==> src/rtl/mem_access_unit_pkg.sv <==
// Shared definitions for the memory access unit: op codes, address map,
// FSM state encoding and the store-lane helpers.
package mem_access_unit_pkg;

    // M_MemOp encodings; anything outside 1..8 behaves as no operation.
    localparam logic [3:0] OP_NONE = 4'd0;
    localparam logic [3:0] OP_LW   = 4'd1;
    localparam logic [3:0] OP_LH   = 4'd2;
    localparam logic [3:0] OP_LHU  = 4'd3;
    localparam logic [3:0] OP_LB   = 4'd4;
    localparam logic [3:0] OP_LBU  = 4'd5;
    localparam logic [3:0] OP_SW   = 4'd6;
    localparam logic [3:0] OP_SH   = 4'd7;
    localparam logic [3:0] OP_SB   = 4'd8;

    // Address map: data memory starts at zero, device window is word-only.
    localparam logic [31:0] DM_LAST  = 32'h0000_2FFF;
    localparam logic [31:0] DEV_BASE = 32'h0000_7F00;
    localparam logic [31:0] DEV_LAST = 32'h0000_7F1B;
    // Timer count registers are read-only.
    localparam logic [31:0] RO_CNT0  = 32'h0000_7F08;
    localparam logic [31:0] RO_CNT1  = 32'h0000_7F18;

    // FSM state encoding.
    localparam logic [1:0] ST_IDLE  = 2'd0;
    localparam logic [1:0] ST_BUSY  = 2'd1;
    localparam logic [1:0] ST_DONE  = 2'd2;
    localparam logic [1:0] ST_DRAIN = 2'd3;

    typedef enum logic [1:0] {
        W_BYTE = 2'd0,
        W_HALF = 2'd1,
        W_WORD = 2'd2
    } width_e;

    // Access width of an op; no-op codes report word (they never issue).
    function automatic width_e op_width(input logic [3:0] op);
        case (op)
            OP_LH, OP_LHU, OP_SH: return W_HALF;
            OP_LB, OP_LBU, OP_SB: return W_BYTE;
            default:              return W_WORD;
        endcase
    endfunction

    // Byte enables on the bus; loads always read the full word.
    function automatic logic [3:0] store_be(input logic [3:0] op, input logic [1:0] lo);
        case (op)
            OP_SH:   return lo[1] ? 4'b1100 : 4'b0011;
            OP_SB:   return 4'b0001 << lo;
            default: return 4'b1111;
        endcase
    endfunction

    // Store data replicated across lanes so the byte enables pick the lane.
    function automatic logic [31:0] store_data(input logic [3:0] op, input logic [31:0] wdata);
        case (op)
            OP_SW:   return wdata;
            OP_SH:   return {2{wdata[15:0]}};
            OP_SB:   return {4{wdata[7:0]}};
            default: return 32'h0;
        endcase
    endfunction

endpackage

==> src/rtl/mem_access_unit_if.sv <==
// Data-memory / device bus between the access unit (master) and memory (slave).
// Handshake: the master raises bus_req with addr/we/be/wdata stable and keeps
// them stable until it samples bus_ack=1 on a rising edge; that edge completes
// the transfer and bus_rdata is valid in the same cycle as bus_ack. The slave
// must not assert bus_ack while bus_req is low; the master ignores it if it does.
interface mem_access_unit_if;
    logic        bus_req;
    logic        bus_we;
    logic [31:0] bus_addr;
    logic [3:0]  bus_be;
    logic [31:0] bus_wdata;
    logic        bus_ack;
    logic [31:0] bus_rdata;

    modport master (
        output bus_req, bus_we, bus_addr, bus_be, bus_wdata,
        input  bus_ack, bus_rdata
    );

    modport slave (
        input  bus_req, bus_we, bus_addr, bus_be, bus_wdata,
        output bus_ack, bus_rdata
    );
endinterface

==> src/rtl/mem_load_ext.sv <==
// Load data extraction: picks the byte/half addressed by addr[1:0] out of the
// returned word and sign- or zero-extends it to 32 bits.
module mem_load_ext
    import mem_access_unit_pkg::*;
(
    input  logic [3:0]  op,
    input  logic [1:0]  addr,
    input  logic [31:0] rdata,
    output logic [31:0] data
);

    logic [7:0]  sel_byte;
    logic [15:0] sel_half;

    // Lane select then extension; non-load ops produce zero.
    always_comb begin
        sel_byte = rdata[{addr, 3'b000} +: 8];
        sel_half = addr[1] ? rdata[31:16] : rdata[15:0];
        case (op)
            OP_LW:   data = rdata;
            OP_LH:   data = {{16{sel_half[15]}}, sel_half};
            OP_LHU:  data = {16'h0, sel_half};
            OP_LB:   data = {{24{sel_byte[7]}}, sel_byte};
            OP_LBU:  data = {24'h0, sel_byte};
            default: data = 32'h0;
        endcase
    end

endmodule

==> src/rtl/mem_access_unit.sv <==
// M-stage memory access unit: decodes address exceptions combinationally,
// runs one bus transfer per access and stalls the pipeline until it completes.
// Result is presented on M_DMRD for exactly one cycle (DONE).
module mem_access_unit
    import mem_access_unit_pkg::*;
(
    input  logic        clk,
    input  logic        reset,
    input  logic        Req,
    input  logic [3:0]  M_MemOp,
    input  logic [31:0] M_Addr,
    input  logic [31:0] M_WData,
    output logic [31:0] M_DMRD,
    output logic        M_Stall,
    output logic        M_ExcAdEL,
    output logic        M_ExcAdES,
    output logic [1:0]  state_dbg,
    mem_access_unit_if.master bus
);

    logic [1:0]  state;
    logic        req_q;
    logic        we_q;
    logic [31:0] addr_q;
    logic [3:0]  be_q;
    logic [31:0] wdata_q;
    logic [3:0]  op_q;
    logic [1:0]  lo_q;
    logic [31:0] data_q;
    logic [31:0] ext_data;

    logic   is_load;
    logic   is_store;
    width_e width;
    logic   in_dm;
    logic   in_dev;
    logic   misaligned;
    logic   addr_err;
    logic   issue;

    // Address decode and exception classification for the op in M.
    always_comb begin
        is_load    = (M_MemOp >= OP_LW) && (M_MemOp <= OP_LBU);
        is_store   = (M_MemOp >= OP_SW) && (M_MemOp <= OP_SB);
        width      = op_width(M_MemOp);
        in_dm      = (M_Addr <= DM_LAST);
        in_dev     = (M_Addr >= DEV_BASE) && (M_Addr <= DEV_LAST);
        misaligned = ((width == W_WORD) && (M_Addr[1:0] != 2'b00)) ||
                     ((width == W_HALF) && M_Addr[0]);
        addr_err   = misaligned ||
                     (!in_dm && !in_dev) ||
                     (in_dev && (width != W_WORD)) ||
                     (is_store && ((M_Addr == RO_CNT0) || (M_Addr == RO_CNT1)));
    end

    // An access starts only from IDLE, with a clean address and no flush.
    assign issue = reset && (state == ST_IDLE) && (is_load || is_store) && !addr_err && !Req;

    assign M_ExcAdEL = reset && is_load && addr_err;
    assign M_ExcAdES = reset && is_store && addr_err;
    assign M_Stall   = reset && ((state == ST_BUSY) || (state == ST_DRAIN) || issue);
    assign M_DMRD    = (state == ST_DONE) ? data_q : 32'h0;
    assign state_dbg = state;

    assign bus.bus_req   = req_q;
    assign bus.bus_we    = we_q;
    assign bus.bus_addr  = addr_q;
    assign bus.bus_be    = be_q;
    assign bus.bus_wdata = wdata_q;

    mem_load_ext u_load_ext (
        .op    (op_q),
        .addr  (lo_q),
        .rdata (bus.bus_rdata),
        .data  (ext_data)
    );

    // Transfer FSM plus bus and result registers; reset aborts at once.
    always_ff @(posedge clk) begin
        if (!reset) begin
            state   <= ST_IDLE;
            req_q   <= 1'b0;
            we_q    <= 1'b0;
            addr_q  <= 32'h0;
            be_q    <= 4'h0;
            wdata_q <= 32'h0;
            op_q    <= OP_NONE;
            lo_q    <= 2'b00;
            data_q  <= 32'h0;
        end else begin
            case (state)
                ST_IDLE: begin
                    if (issue) begin
                        state   <= ST_BUSY;
                        req_q   <= 1'b1;
                        we_q    <= is_store;
                        addr_q  <= {M_Addr[31:2], 2'b00};
                        be_q    <= store_be(M_MemOp, M_Addr[1:0]);
                        wdata_q <= store_data(M_MemOp, M_WData);
                        op_q    <= M_MemOp;
                        lo_q    <= M_Addr[1:0];
                    end
                end
                ST_BUSY: begin
                    if (bus.bus_ack) begin
                        req_q <= 1'b0;
                        if (Req) begin
                            // Flushed in the completing cycle: drop the data.
                            state <= ST_IDLE;
                        end else begin
                            state  <= ST_DONE;
                            data_q <= ext_data;
                        end
                    end else if (Req) begin
                        state <= ST_DRAIN;
                    end
                end
                ST_DONE: begin
                    state <= ST_IDLE;
                end
                ST_DRAIN: begin
                    // Transfer must finish on the bus even though its result is discarded.
                    if (bus.bus_ack) begin
                        req_q <= 1'b0;
                        state <= ST_IDLE;
                    end
                end
                default: begin
                    state <= ST_IDLE;
                end
            endcase
        end
    end

endmodule

==> src/flat_wrapper.sv <==
// flat-port wrapper written by rule: the top's interface ports become plain ports
module mem_access_unit_flat import mem_access_unit_pkg::*;
  (clk, reset, Req, M_MemOp, M_Addr, M_WData, M_DMRD, M_Stall, M_ExcAdEL, M_ExcAdES, state_dbg, bus_bus_req, bus_bus_we, bus_bus_addr, bus_bus_be, bus_bus_wdata, bus_bus_ack, bus_bus_rdata);
  mem_access_unit_if bus_i ();
  input  logic clk;
  input  logic reset;
  input  logic Req;
  input  logic [3:0] M_MemOp;
  input  logic [31:0] M_Addr;
  input  logic [31:0] M_WData;
  output logic [31:0] M_DMRD;
  output logic M_Stall;
  output logic M_ExcAdEL;
  output logic M_ExcAdES;
  output logic [1:0] state_dbg;
  output wire logic [$bits(bus_i.bus_req)-1:0] bus_bus_req;
  output wire logic [$bits(bus_i.bus_we)-1:0] bus_bus_we;
  output wire logic [$bits(bus_i.bus_addr)-1:0] bus_bus_addr;
  output wire logic [$bits(bus_i.bus_be)-1:0] bus_bus_be;
  output wire logic [$bits(bus_i.bus_wdata)-1:0] bus_bus_wdata;
  input wire logic [$bits(bus_i.bus_ack)-1:0] bus_bus_ack;
  input wire logic [$bits(bus_i.bus_rdata)-1:0] bus_bus_rdata;
  assign bus_bus_req = bus_i.bus_req;
  assign bus_bus_we = bus_i.bus_we;
  assign bus_bus_addr = bus_i.bus_addr;
  assign bus_bus_be = bus_i.bus_be;
  assign bus_bus_wdata = bus_i.bus_wdata;
  assign bus_i.bus_ack = bus_bus_ack;
  assign bus_i.bus_rdata = bus_bus_rdata;
  mem_access_unit u_core (.clk(clk), .reset(reset), .Req(Req), .M_MemOp(M_MemOp), .M_Addr(M_Addr), .M_WData(M_WData), .M_DMRD(M_DMRD), .M_Stall(M_Stall), .M_ExcAdEL(M_ExcAdEL), .M_ExcAdES(M_ExcAdES), .state_dbg(state_dbg), .bus(bus_i));
endmodule
==> config.mk <==
export PLATFORM = ihp-sg13g2
export DESIGN_NAME = mem_access_unit_flat
export DESIGN_NICKNAME = d
export VERILOG_FILES = /design/src/rtl/mem_access_unit_pkg.sv /design/src/rtl/mem_access_unit_if.sv /design/src/rtl/mem_load_ext.sv /design/src/rtl/mem_access_unit.sv /design/src/flat_wrapper.sv
export SDC_FILE = /design/constraint.sdc
export NUM_CORES = 1
export LEC_CHECK = 0
export BUFFER_PORTS_ARGS = -buffer_cell sg13g2_buf_2
export CAP_MARGIN = 25
export CORE_MARGIN = 22
export CORE_UTILIZATION = 47
export CTS_CLUSTER_SIZE = 5
export DETAILED_ROUTE_END_ITERATION = 12
export PLACE_DENSITY = 0.74
export SETUP_SLACK_MARGIN = 0.1
export SLEW_MARGIN = 20
export SYNTH_ARGS = -nofsm -noshare
export SYNTH_HDL_FRONTEND = slang
export SYNTH_HIERARCHICAL = 1
export SYNTH_SLANG_ARGS = --single-unit
==> constraint.sdc <==
create_clock -name clk -period 1.5 [get_ports clk]
set_input_delay 0.15 -clock clk [delete_from_list [all_inputs] [get_ports clk]]
set_output_delay 0.15 -clock clk [all_outputs]
set_load 0.1 [all_outputs]
==> results of run 1 <==
==> cell usage after synthesis (all sizes together) (6+ instances only) <==
master | number | share of area [%]
inv | 9 | 0.43
nor2b | 8 | 0.74
nand3 | 12 | 0.96
dfrbpq | 108 | 47
nand2 | 73 | 4.7
a22oi | 28 | 2.7
nor2 | 21 | 1.4
nand4 | 6 | 0.58
mux2 | 65 | 10
buf | 60 | 6.4
a21oi | 56 | 4.5
and3 | 18 | 2.0
nor4 | 6 | 0.67
a21o | 25 | 2.8
and2 | 118 | 9.5
o21ai | 17 | 1.4
nand2b | 35 | 2.8
==> tightest hold or removal path, stage by stage <==
cell and delay (ns):
sg13g2_buf_2 0.07, sg13g2_nand2b_1 0.07, sg13g2_a21oi_1 0.05
==> sequential cells by signal (all words and copies together) (netlist names) <==
| name | flops |
|---|---|
| u_core/bus.bus_addr | 30 |
| u_core/bus.bus_be | 4 |
| u_core/bus.bus_req | 1 |
| u_core/bus.bus_wdata | 32 |
| u_core/bus.bus_we | 1 |
| u_core/data_q | 32 |
| u_core/lo_q | 2 |
| u_core/op_q | 4 |
| u_core/state_dbg | 2 |
==> cell type report <==
| class | instances | area [µm²] |
|---|---|---|
| multi-input cells | 500 | 5310 |
| repair buffers | 321 | 3530 |
| fillers | 1190 | 7690 |
| flip-flops and latches | 108 | 5290 |
| clock inverters | 4 | 21.8 |
| clock buffers | 17 | 749 |
| tie cells | 110 | 798 |
| inverters | 9 | 49.0 |
==> layout by cell type, fill, tap and decap left out, drive strengths merged, types with 17 or more instances in the layout <==
cell type	instances
a21o	25
a21oi	56
a22oi	28
and2	118
and3	18
buf	338
dfrbpq	108
mux2	65
nand2	73
nand2b	35
nor2	21
o21ai	17
tiehi	108
==> metrics by stage <==
step           utilization [%]  std cells  area (µm²)
6_report                  67.2       1069       15800
5_1_grt                   67.2       1069       15800
4_1_cts                   66.0       1060       15500
3_5_place_dp              61.0       1032       14300
3_3_place_gp              61.0       1032       14300
2_1_floorplan                -        787       12200
==> power groups by stage <==
stage	Sequential, W	Clock [W]	Combinational, W
after floorplan	0.00393	0	0.000153
after global placement	0.00393	0	0.000306
after detailed placement	0.00393	0	0.000309
after CTS	0.00390	0.00246	0.000317
after global routing	0.00389	0.00256	0.000359
final	0.00390	0.00240	0.000327
==> per-layer routing <==
| layer | part of all wire [%] | vias up | track usage [%] | routed length [µm] |
|---|---|---|---|---|
| Metal3 | 44 | 138 | 14.5 | 11900 |
| Metal5 | 0.048 | - | 0 | 13 |
| Metal2 | 53 | 2442 | 22.8 | 14300 |
| Metal1 | - | 3043 | - | - |
| Metal4 | 3.3 | 3 | 0.181 | 890 |
==> how the worst max path moves through the flow <==
stage / start / to / cells past startpoint
2_1_floorplan: M_MemOp[2] / M_Stall / 11
3_3_place_gp: M_Addr[14] / u_core/bus.bus_addr[7] / 9
3_5_place_dp: M_Addr[11] / u_core/bus.bus_addr[7] / 9
4_1_cts: M_Addr[14] / M_Stall / 9
5_1_grt: M_Addr[14] / M_Stall / 9
6_report: M_Addr[14] / M_Stall / 9
==> cell families (layout without fill, tap and decap cells) <==
family	Yosys count	count (layout)	share of synthesized area, %
compound gates	127	127	11.5
xor+xnor	1	1	0.128
buf+inv	69	351	6.85
flops	108	108	46.8
mux	65	65	10.4
other cells	2	110	0.128
simple gates	307	307	24.2
==> what timing repair did <==
item / in CTS / in global routing
gates resized for setup: 50 / 22
endpoints found under the setup margin: 32 / 122
setup buffers: 7 / 9
endpoints found under the hold margin: 0 / 0
pin swaps: 7 / 4
hold buffers: 0 / 0
==> impl_table.tex, run 1 <==
\begin{tabular}{lr}
\hline
Metric & Value \\
\hline
\multicolumn{2}{l}{\textbf{Run status}} \\
\quad Status & finished, violations left \\
\quad Failing checks & max-fanout violations, negative setup slack \\
\multicolumn{2}{l}{\textbf{STA}} \\
\quad Highest Clock Rate & 659 MHz \\
\quad Pins over their fanout limit & 1 \\
\quad Measured slew at the worst slew-check pin & 0.370 ns \\
\quad Post-Route Hold Slack & 0.0836 ns \\
\quad Setup violation total in the final timing report & 1 \\
\quad Slew Viols, Final & 0 \\
\quad Final worst path period need & 1.52 ns \\
\quad Setup TNS after final layout & -0.0167 ns \\
\quad Setup clock skew after layout & 0.00764 ns \\
\quad Final critical-path share of the clock period & 101\% \\
\quad Rel. slew slack & 85.2\% \\
\quad Unrepaired setup endpoints after global routing & yes \\
\quad Hold Violations, Final & 0 \\
\quad Final worst slack & -0.0167 ns \\
\multicolumn{2}{l}{\textbf{Global routing}} \\
\quad Pin count of the biggest net entering global routing & 17 \\
\quad First-pass GRT wire length & 40500 µm \\
\quad Number of antenna violations at the first check in global routing & 0 \\
\quad Via count of the first global-routing pass & 5930 \\
\quad Overflow left after global routing & 0 \\
\quad Total routing resource utilization after global routing & 9.12\% \\
\multicolumn{2}{l}{\textbf{Layout}} \\
\quad Inserted Diodes & 0 \\
\quad Layout overhead on the synthesized area & 39.2\% \\
\quad Share of cells above drive strength 1 & 28.1\% \\
\quad Layout Nets & 1171 \\
\multicolumn{2}{l}{\textbf{Run}} \\
\quad Max\_cap viols & 0 \\
\multicolumn{2}{l}{\textbf{Logic synthesis}} \\
\quad Mean post-synth cell area & 16.7 µm² \\
\quad Count of mapped cells out of synthesis & 679 \\
\quad Post-synthesis sequential area ratio & 46.8\% \\
\quad Yosys warns & 5 \\
\quad Synth unique cells & 32 \\
\quad Number of storage elements in the synthesis netlist & 108 \\
\quad Prevailing post-synth register cell & sg13g2\_dfrbpq\_1 \\
\quad Post-synthesis instance area & 11300 µm² \\
\multicolumn{2}{l}{\textbf{Floorplanning}} \\
\quad Count of standard-cell rows & 40 \\
\quad Initial Utilization & 48.3\% \\
\quad Core Footprint & 23400 µm² \\
\quad Die area & 39700 µm² \\
\quad Die Height & 199 µm \\
\quad Well-tap cell count & 0 \\
\quad IO Count & 211 \\
\quad Chip width & 199 µm \\
\multicolumn{2}{l}{\textbf{Setup path}} \\
\quad Most used cell along the critical path & sg13g2\_nand4\_1 \\
\quad Worst path bufs/invs & 3 \\
\quad Cell type group with the largest total delay on the critical path & simple AND/OR/NAND/NOR gates \\
\quad Worst Reg2Reg Path Length in Cells & 10 \\
\quad Largest driver fanout on the critical path & 2 \\
\quad Path type of the worst setup path & in -> out \\
\quad Kind of end point of the critical path & primary output \\
\quad Slack of the worst reg-to-reg path & 0.11 ns \\
\quad Series of cell instances along the critical path & buf\_16, nand4\_1, nor4\_2, nand4\_1, a221oi\_1, nand4\_1, buf\_4, a21oi\_2, buf\_16 \\
\quad Data arrival at the endpoint of the critical path & 1.37 ns \\
\quad R2r endpoint & u\_core/bus.bus\_wdata[25] \\
\quad Highest-delay cell along the critical path & sg13g2\_a221oi\_1 \\
\quad Stage delay of the slowest cell on the critical path & 0.18 ns \\
\quad Start of the worst register-to-register path & u\_core/state\_dbg[0] \\
\quad Nature of the critical path startpoint & input port \\
\quad Required arrival time at the worst endpoint & 1.35 ns \\
\multicolumn{2}{l}{\textbf{Detailed routing}} \\
\quad Initial drt markers & 251 \\
\quad Average routed wire per standard cell & 25.3 µm \\
\quad Antenna-violating nets left & 0 \\
\quad Post-detailed-route DRC marker count & 0 \\
\quad WL final & 27100 µm \\
\quad Via total after detailed routing & 5626 \\
\quad Vias per inst & 5.26 \\
\quad Total iterations of the first detailed-routing run & 5 \\
\multicolumn{2}{l}{\textbf{Power and ir drop}} \\
\quad Flop pwr share & 58.9\% \\
\quad Net load switching power & 0.000982 W \\
\quad Maximum resistive drop on vdd & 5.67 mV \\
\quad Pwr Total & 0.00662 W \\
\quad Portion of total power attributed to the clock network & 36.2\% \\
\quad Internal power component & 0.00564 W \\
\quad Comb power frac & 4.9\% \\
\quad Share of total power consumed by net switching & 14.8\% \\
\quad Lkg Pwr & 594 nW \\
\quad Power Density & 420 nW/µm² \\
\multicolumn{2}{l}{\textbf{Place}} \\
\quad Worst setup timing slack at the placement stage & -0.108 ns \\
\quad Routability congestion estimate & 0.610 \\
\quad Port Buf Inserts & 208 \\
\quad Estimated wirelength of the detail-placed design & 22500 µm \\
\multicolumn{2}{l}{\textbf{Min path}} \\
\quad Hold path startpoint & bus\_bus\_ack \\
\quad Worst Hold End & u\_core/state\_dbg[0] \\
\quad Number of cells traversed by the worst hold path & 3 \\
\quad Hold crit path type & in -> reg \\
\multicolumn{2}{l}{\textbf{Clock network}} \\
\quad Clock tree from TritonCTS & built \\
\quad Number of buffers created by CTS & 17 \\
\quad Clock insertion delay at the later pin of the skew report & 0.30 ns \\
\quad Number of sinks on the clock net & 108 \\
\quad H-tree levels & 4 \\
\quad Clock slew seen by the registers of the worst setup and hold paths & 0.03 ns \\
\quad Clk buf depth & 2 \\
\quad Clk root buf & sg13g2\_buf\_8 \\
\hline
\end{tabular}
Power figures use the tool's default switching activity.
==> run 2: changes to the inputs <==
==> constraint.sdc (replaced) <==
create_clock -name clk -period 1.5 [get_ports clk]
set_input_delay 0.15 -clock clk [delete_from_list [all_inputs] [get_ports clk]]
set_output_delay 0.15 -clock clk [all_outputs]
set_load 0.005 [all_outputs]
==> impl_table.tex, run 2 (same netlist as run 1, synthesis figures left out) <==
\begin{tabular}{lr}
\hline
Metric & Value \\
\hline
\multicolumn{2}{l}{\textbf{Run status}} \\
\quad Status & finished, violations left (unchanged) \\
\quad Failing checks & max-fanout violations (was max-fanout violations, negative setup slack) \\
\multicolumn{2}{l}{\textbf{Detailed routing}} \\
\quad Total iterations of the first detailed-routing run & 4 (was 5) \\
\quad Metal2 Wirelength & 13900 µm (was 14300 µm) \\
\quad Average routed wire per standard cell & 25.7 µm (was 25.3 µm) \\
\quad Via total after detailed routing & 5580 (was 5626) \\
\quad Post-detailed-route DRC marker count & 0 (unchanged) \\
\quad WL final & 27300 µm (was 27100 µm) \\
\quad Vias per inst & 5.26 (about the same) \\
\quad Antenna-violating nets left & 0 (unchanged) \\
\quad Routed wl Metal4 & 527 µm (was 890 µm) \\
\quad Routed wire length on Metal3 & 12800 µm (was 11900 µm) \\
\quad Initial drt markers & 263 (was 251) \\
\multicolumn{2}{l}{\textbf{Global routing}} \\
\quad First-pass GRT wire length & 39900 µm (was 40500 µm) \\
\quad Number of antenna violations at the first check in global routing & 0 (unchanged) \\
\quad Total routing resource utilization after global routing & 8.93\% (was 9.12\%) \\
\quad Via count of the first global-routing pass & 5858 (was 5930) \\
\quad Overflow left after global routing & 0 (unchanged) \\
\quad Pin count of the biggest net entering global routing & 17 (unchanged) \\
\multicolumn{2}{l}{\textbf{Layout}} \\
\quad Inserted Diodes & 0 (unchanged) \\
\quad Most frequent standard cell in the layout excluding fill and tap cells & sg13g2\_buf\_2 (unchanged) \\
\quad Commonest non-fill, non-tap cells in the layout & sg13g2\_buf\_2, sg13g2\_and2\_1, sg13g2\_dfrbpq\_1, sg13g2\_tiehi, sg13g2\_buf\_1 (was sg13g2\_buf\_2, sg13g2\_tiehi, sg13g2\_dfrbpq\_1, sg13g2\_and2\_1, sg13g2\_buf\_1) \\
\quad Fin util & 65.8\% (was 67.2\%) \\
\quad Post-Layout Inst Area & 15400 µm² (was 15800 µm²) \\
\quad Share of cells above drive strength 1 & 25.1\% (was 28.1\%) \\
\quad Layout Nets & 1163 (was 1171) \\
\quad Layout overhead on the synthesized area & 36.4\% (was 39.2\%) \\
\quad \# fillers & 1192 (was 1190) \\
\multicolumn{2}{l}{\textbf{Clock network}} \\
\quad Number of sinks on the clock net & 108 (unchanged) \\
\quad Number of buffers created by CTS & 17 (unchanged) \\
\quad Clk buf depth & 2 (unchanged) \\
\quad Clock insertion delay at the later pin of the skew report & 0.30 ns (about the same) \\
\quad H-tree levels & 4 (unchanged) \\
\quad Clock slew seen by the registers of the worst setup and hold paths & 0.03 ns (about the same) \\
\quad Clock tree from TritonCTS & built (unchanged) \\
\quad Clk root buf & sg13g2\_buf\_8 (unchanged) \\
\quad Cts-stage hold buffer count & 0 (unchanged) \\
\multicolumn{2}{l}{\textbf{Setup path}} \\
\quad Start of the worst register-to-register path & u\_core/lo\_q[1] (was u\_core/state\_dbg[0]) \\
\quad Worst Reg2Reg Path Length in Cells & 8 (was 10) \\
\quad Required arrival time at the worst endpoint & 1.35 ns (about the same) \\
\quad Data arrival at the endpoint of the critical path & 1.33 ns (was 1.37 ns) \\
\quad Kind of end point of the critical path & primary output (unchanged) \\
\quad Slack of the worst reg-to-reg path & 0.21 ns (was 0.11 ns) \\
\quad Largest driver fanout on the critical path & 4 (was 2) \\
\quad R2r endpoint & u\_core/data\_q[3] (was u\_core/bus.bus\_wdata[25]) \\
\quad Nature of the critical path startpoint & input port (unchanged) \\
\quad Path type of the worst setup path & in -> out (unchanged) \\
\multicolumn{2}{l}{\textbf{Floorplanning}} \\
\quad Core Footprint & 23400 µm² (unchanged) \\
\quad Count of standard-cell rows & 40 (unchanged) \\
\quad Die area & 39700 µm² (unchanged) \\
\quad IO Count & 211 (unchanged) \\
\quad Chip width & 199 µm (unchanged) \\
\quad Initial Utilization & 48.3\% (unchanged) \\
\quad Well-tap cell count & 0 (unchanged) \\
\quad Die Height & 199 µm (unchanged) \\
\multicolumn{2}{l}{\textbf{Place}} \\
\quad Port Buf Inserts & 208 (unchanged) \\
\quad Cell Area, Placed & 14000 µm² (was 14300 µm²) \\
\quad Worst setup timing slack at the placement stage & -0.0943 ns (was -0.108 ns) \\
\quad Routability congestion estimate & 0.602 (was 0.610) \\
\quad Estimated wirelength of the detail-placed design & 22500 µm (about the same) \\
\multicolumn{2}{l}{\textbf{STA}} \\
\quad Slew Viols, Final & 0 (unchanged) \\
\quad Setup clock skew after layout & 0.00837 ns (was 0.00764 ns) \\
\quad Pins over their fanout limit & 1 (unchanged) \\
\quad Highest Clock Rate & 675 MHz (was 659 MHz) \\
\quad Final worst slack & 0.0182 ns (was -0.0167 ns) \\
\quad Setup violation total in the final timing report & 0 (was 1) \\
\quad Final worst path period need & 1.48 ns (was 1.52 ns) \\
\quad Measured slew at the worst slew-check pin & 0.376 ns (was 0.370 ns) \\
\quad Unrepaired setup endpoints after global routing & yes (unchanged) \\
\quad Hold Violations, Final & 0 (unchanged) \\
\quad Rel. slew slack & 85.0\% (was 85.2\%) \\
\quad Final critical-path share of the clock period & 98.8\% (was 101\%) \\
\multicolumn{2}{l}{\textbf{Min path}} \\
\quad Hold crit path type & in -> reg (unchanged) \\
\quad Hold path startpoint & bus\_bus\_ack (unchanged) \\
\quad Number of cells traversed by the worst hold path & 3 (unchanged) \\
\quad Worst Hold End & u\_core/state\_dbg[1] (was u\_core/state\_dbg[0]) \\
\multicolumn{2}{l}{\textbf{Power and ir drop}} \\
\quad Lkg Pwr & 603 nW (was 594 nW) \\
\quad Power Density & 429 nW/µm² (was 420 nW/µm²) \\
\quad Maximum resistive drop on vdd & 5.17 mV (was 5.67 mV) \\
\multicolumn{2}{l}{\textbf{Run}} \\
\quad Max\_cap viols & 0 (unchanged) \\
\hline
\end{tabular}
[run 2: through the flow]
stage | TNS [ns] | instances | power (W) | hold WS, ns
floorplan | 0 | 787 | 0.00407 | 0.267
global placement | -0.876 | 1025 | 0.00421 | 0.268
detailed placement | -4.65 | 1025 | 0.00421 | 0.270
CTS | -0.0293 | 1047 | 0.00664 | 0.0532
global route | -0.0994 | 1061 | 0.00679 | 0.0423
finish | 0 | 1061 | 0.00662 | 0.0804
[run 2: where the power goes]
group,switching [W],internal (W)
logic,0.000171,0.000130
clock network,0.000815,0.00160
registers,0.000000000163,0.00390
total,0.000986,0.00563
[run 2: final cells by class]
| cell class | count | area (µm²) | area share, % |
|---|---|---|---|
| multi-input combinational | 500 | 5260 | 34.1 |
| inverter | 9 | 49.0 | 0.317 |
| sequential | 108 | 5290 | 34.3 |
| timing repair buffer | 313 | 3270 | 21.2 |
| tie | 110 | 798 | 5.17 |
| clock inverter | 4 | 21.8 | 0.141 |
| clock buffer | 17 | 749 | 4.85 |
[run 2: worst max-delay path by stage]
| stage | to | start | slack, ns |
|---|---|---|---|
| floorplan | M_Stall | M_MemOp[2] | 0.16 |
| global placement | u_core/bus.bus_addr[11] | M_Addr[14] | -0.03 |
| detailed placement | u_core/bus.bus_addr[5] | M_Addr[14] | -0.09 |
| CTS | M_Stall | M_Addr[14] | -0.03 |
| global route | M_Stall | M_Addr[14] | -0.1 |
| finish | M_Stall | M_Addr[14] | 0.02 |
[run 2: worst max-delay path: stages]
cell	delay, ns
sg13g2_buf_16	0.05
sg13g2_nand4_1	0.13
sg13g2_nor4_2	0.20
sg13g2_nand4_1	0.12
sg13g2_a221oi_1	0.23
sg13g2_nand4_1	0.17
sg13g2_buf_4	0.13
sg13g2_a21oi_2	0.06
sg13g2_buf_2	0.09
[run 2: per-layer routing]
layer   part of all wire (%)  global-route usage [%]
Metal5                     0                       0
Metal3                    47                    15.2
Metal4                   1.9                       0
Metal2                    51                    21.2
[run 2: timing repair]
action                                  CTS  global route
resized for setup                         2            42
endpoints found under the setup margin   29            80
pin swaps                                 1             8
setup buffers                             1            14
endpoints found under the hold margin     0             0
==> run 3: changes to the inputs <==
- CORE_UTILIZATION: 47 -> 35
- PLACE_DENSITY: 0.74 -> unset
==> impl_table.tex, run 3 (same netlist as run 1, synthesis figures left out) <==
\begin{tabular}{lr}
\hline
Metric & Value \\
\hline
\multicolumn{2}{l}{\textbf{Run status}} \\
\quad Status & finished, violations left (unchanged) \\
\quad Failing checks & max-fanout violations, negative setup slack (was max-fanout violations) \\
\multicolumn{2}{l}{\textbf{Min path}} \\
\quad Hold crit path type & in -> reg (unchanged) \\
\quad Hold path startpoint & bus\_bus\_ack (unchanged) \\
\quad Number of cells traversed by the worst hold path & 3 (unchanged) \\
\quad Worst Hold End & u\_core/state\_dbg[0] (was u\_core/state\_dbg[1]) \\
\multicolumn{2}{l}{\textbf{Setup path}} \\
\quad Required arrival time at the worst endpoint & 1.35 ns (about the same) \\
\quad Kind of end point of the critical path & primary output (unchanged) \\
\quad Data arrival at the endpoint of the critical path & 1.39 ns (was 1.33 ns) \\
\quad Nature of the critical path startpoint & input port (unchanged) \\
\quad R2r endpoint & u\_core/data\_q[10] (was u\_core/data\_q[3]) \\
\quad Worst Reg2Reg Path Length in Cells & 7 (was 8) \\
\quad Path type of the worst setup path & in -> out (unchanged) \\
\quad Start of the worst register-to-register path & u\_core/op\_q[2] (was u\_core/lo\_q[1]) \\
\quad Slack of the worst reg-to-reg path & 0.23 ns (was 0.21 ns) \\
\quad Worst setup path startpoint & M\_Addr[11] (was M\_Addr[14]) \\
\quad Largest driver fanout on the critical path & 2 (was 4) \\
\multicolumn{2}{l}{\textbf{Detailed routing}} \\
\quad Initial drt markers & 267 (was 263) \\
\quad Metal2 Wirelength & 14600 µm (was 13900 µm) \\
\quad Average routed wire per standard cell & 26.6 µm (was 25.7 µm) \\
\quad Routed wl Metal4 & 706 µm (was 527 µm) \\
\quad Via total after detailed routing & 5596 (was 5580) \\
\quad Antenna-violating nets left & 0 (unchanged) \\
\quad Vias per inst & 5.28 (was 5.26) \\
\quad Post-detailed-route DRC marker count & 0 (unchanged) \\
\quad Total iterations of the first detailed-routing run & 5 (was 4) \\
\quad Routed wire length on Metal3 & 12900 µm (was 12800 µm) \\
\quad WL final & 28200 µm (was 27300 µm) \\
\multicolumn{2}{l}{\textbf{Layout}} \\
\quad Layout overhead on the synthesized area & 35.1\% (was 36.4\%) \\
\quad Non-filler instance count after layout & 1059 (was 1061) \\
\quad Total area of multi-input combinational cells & 5260 µm² (unchanged) \\
\quad \# fillers & 1919 (was 1192) \\
\quad Layout Nets & 1161 (was 1163) \\
\quad Inserted Diodes & 0 (unchanged) \\
\quad Commonest non-fill, non-tap cells in the layout & sg13g2\_buf\_2, sg13g2\_and2\_1, sg13g2\_tiehi, sg13g2\_dfrbpq\_1, sg13g2\_nand2\_1 (was sg13g2\_buf\_2, sg13g2\_and2\_1, sg13g2\_dfrbpq\_1, sg13g2\_tiehi, sg13g2\_buf\_1) \\
\quad Post-Layout Inst Area & 15300 µm² (was 15400 µm²) \\
\quad Flip-flop and latch area & 5290 µm² (about the same) \\
\quad Most frequent standard cell in the layout excluding fill and tap cells & sg13g2\_buf\_2 (unchanged) \\
\quad Share of cells above drive strength 1 & 25.9\% (was 25.1\%) \\
\multicolumn{2}{l}{\textbf{STA}} \\
\quad Final worst slack & -0.0414 ns (was 0.0182 ns) \\
\quad Slew Viols, Final & 0 (unchanged) \\
\quad Unrepaired setup endpoints after global routing & yes (unchanged) \\
\quad Setup clock skew after layout & 0.00424 ns (was 0.00837 ns) \\
\quad Hold Violations, Final & 0 (unchanged) \\
\quad Highest Clock Rate & 649 MHz (was 675 MHz) \\
\quad Setup TNS after final layout & -0.0726 ns (was 0 ns) \\
\quad Pins over their fanout limit & 1 (unchanged) \\
\quad Final worst path period need & 1.54 ns (was 1.48 ns) \\
\quad Final critical-path share of the clock period & 103\% (was 98.8\%) \\
\quad Setup violation total in the final timing report & 2 (was 0) \\
\quad Measured slew at the worst slew-check pin & 0.354 ns (was 0.376 ns) \\
\quad Rel. slew slack & 85.9\% (was 85.0\%) \\
\multicolumn{2}{l}{\textbf{Global routing}} \\
\quad Total routing resource utilization after global routing & 7.40\% (was 8.93\%) \\
\quad Number of antenna violations at the first check in global routing & 0 (unchanged) \\
\quad Overflow left after global routing & 0 (unchanged) \\
\quad First-pass GRT wire length & 41900 µm (was 39900 µm) \\
\quad Via count of the first global-routing pass & 5862 (was 5858) \\
\quad Pin count of the biggest net entering global routing & 17 (unchanged) \\
\multicolumn{2}{l}{\textbf{Clock network}} \\
\quad Clk buf depth & 2 (unchanged) \\
\quad Clock tree from TritonCTS & built (unchanged) \\
\quad H-tree levels & 4 (unchanged) \\
\quad Clock slew seen by the registers of the worst setup and hold paths & 0.03 ns (about the same) \\
\quad Cts-stage hold buffer count & 0 (unchanged) \\
\quad Clock insertion delay at the later pin of the skew report & 0.30 ns (about the same) \\
\quad Clk root buf & sg13g2\_buf\_8 (unchanged) \\
\quad Number of buffers created by CTS & 17 (unchanged) \\
\quad Number of sinks on the clock net & 108 (unchanged) \\
\multicolumn{2}{l}{\textbf{Place}} \\
\quad Routability congestion estimate & 0.601 (was 0.602) \\
\quad Estimated wirelength of the detail-placed design & 23100 µm (was 22500 µm) \\
\quad Port Buf Inserts & 208 (unchanged) \\
\quad Worst setup timing slack at the placement stage & -0.0955 ns (was -0.0943 ns) \\
\quad Cell Area, Placed & 14100 µm² (was 14000 µm²) \\
\quad Number of instances in the placed design & 1025 (unchanged) \\
\multicolumn{2}{l}{\textbf{Power and ir drop}} \\
\quad Maximum resistive drop on vdd & 8.82 mV (was 5.17 mV) \\
\quad Lkg Pwr & 1130 nW (was 603 nW) \\
\quad Power Density & 435 nW/µm² (was 429 nW/µm²) \\
\multicolumn{2}{l}{\textbf{Floorplanning}} \\
\quad Well-tap cell count & 0 (unchanged) \\
\quad Initial Utilization & 35.5\% (was 48.3\%) \\
\quad IO Count & 211 (unchanged) \\
\quad Die area & 50100 µm² (was 39700 µm²) \\
\quad Count of standard-cell rows & 47 (was 40) \\
\quad Die Height & 224 µm (was 199 µm) \\
\quad Core Footprint & 31900 µm² (was 23400 µm²) \\
\quad Chip width & 224 µm (was 199 µm) \\
\multicolumn{2}{l}{\textbf{Run}} \\
\quad Max\_cap viols & 0 (unchanged) \\
\hline
\end{tabular}
==> run 3: cell count changes in the layout (fill, tap and decap cells not counted), sizes merged <==
cell	before	now
buf	330	328
==> run 3: worst max path at each step <==
| stage | slack (ns) | end | cells past startpoint |
|---|---|---|---|
| global route | -0.11 | M_Stall | 14 |
| CTS | -0.01 | M_Stall | 10 |
| global placement | -0.03 | u_core/bus.bus_wdata[31] | 10 |
| floorplan | 0.16 | M_Stall | 11 |
| finish | -0.04 | M_Stall | 14 |
| detailed placement | -0.1 | u_core/bus.bus_wdata[6] | 10 |
==> run 3: layer usage <==
metal / part of all wire, % / global-route usage (%) / up-vias
Metal3: 46 / 11.9 / 79
Metal2: 52 / 18.2 / 2481
Metal1: - / - / 3036
Metal4: 2.5 / 0.157 / 0
Metal5: 0 / 0 / -
==> run 3: report_power, final <==
group          total (W)   switching [W]  internal [W]
clock            0.00245        0.000843       0.00161
combinational   0.000303        0.000173      0.000131
sequential       0.00390  0.000000000165       0.00390
==> run 3: layout make-up <==
cell class              count  area share [%]
repair buffers            311            20.4
clock buffers              17            4.90
multi-input cells         500            34.4
clock inverters             4           0.142
tie cells                 110            5.22
flip-flops and latches    108            34.6
inverters                   9           0.320
==> run 3: timing repair <==
action | CTS | global route
pin swaps | 7 | 4
setup endpoints to repair | 9 | 96
setup buffers | 6 | 7
gates resized for setup | 11 | 28
==> run 3: through the flow <==
stage	hold WS, ns	util, %	power (W)
final	0.0777	47.9	0.00665
after global routing	0.0505	47.9	0.00685
after CTS	0.0532	47.0	0.00670
after detailed placement	0.268	44.2	0.00422
after global placement	0.268	44.2	0.00422
after floorplan	0.267	-	0.00407
==> run 3: worst max-delay path, stage by stage <==
cell	delay, ns
sg13g2_buf_8	0.05
sg13g2_nand4_1	0.16
sg13g2_nor4_2	0.17
sg13g2_buf_1	0.12
sg13g2_buf_1	0.07
sg13g2_buf_1	0.07
sg13g2_buf_1	0.07
sg13g2_and2_1	0.08
sg13g2_a221oi_1	0.09
sg13g2_nand4_1	0.07
sg13g2_buf_2	0.09
sg13g2_buf_8	0.07
sg13g2_a21oi_2	0.04
sg13g2_buf_2	0.08
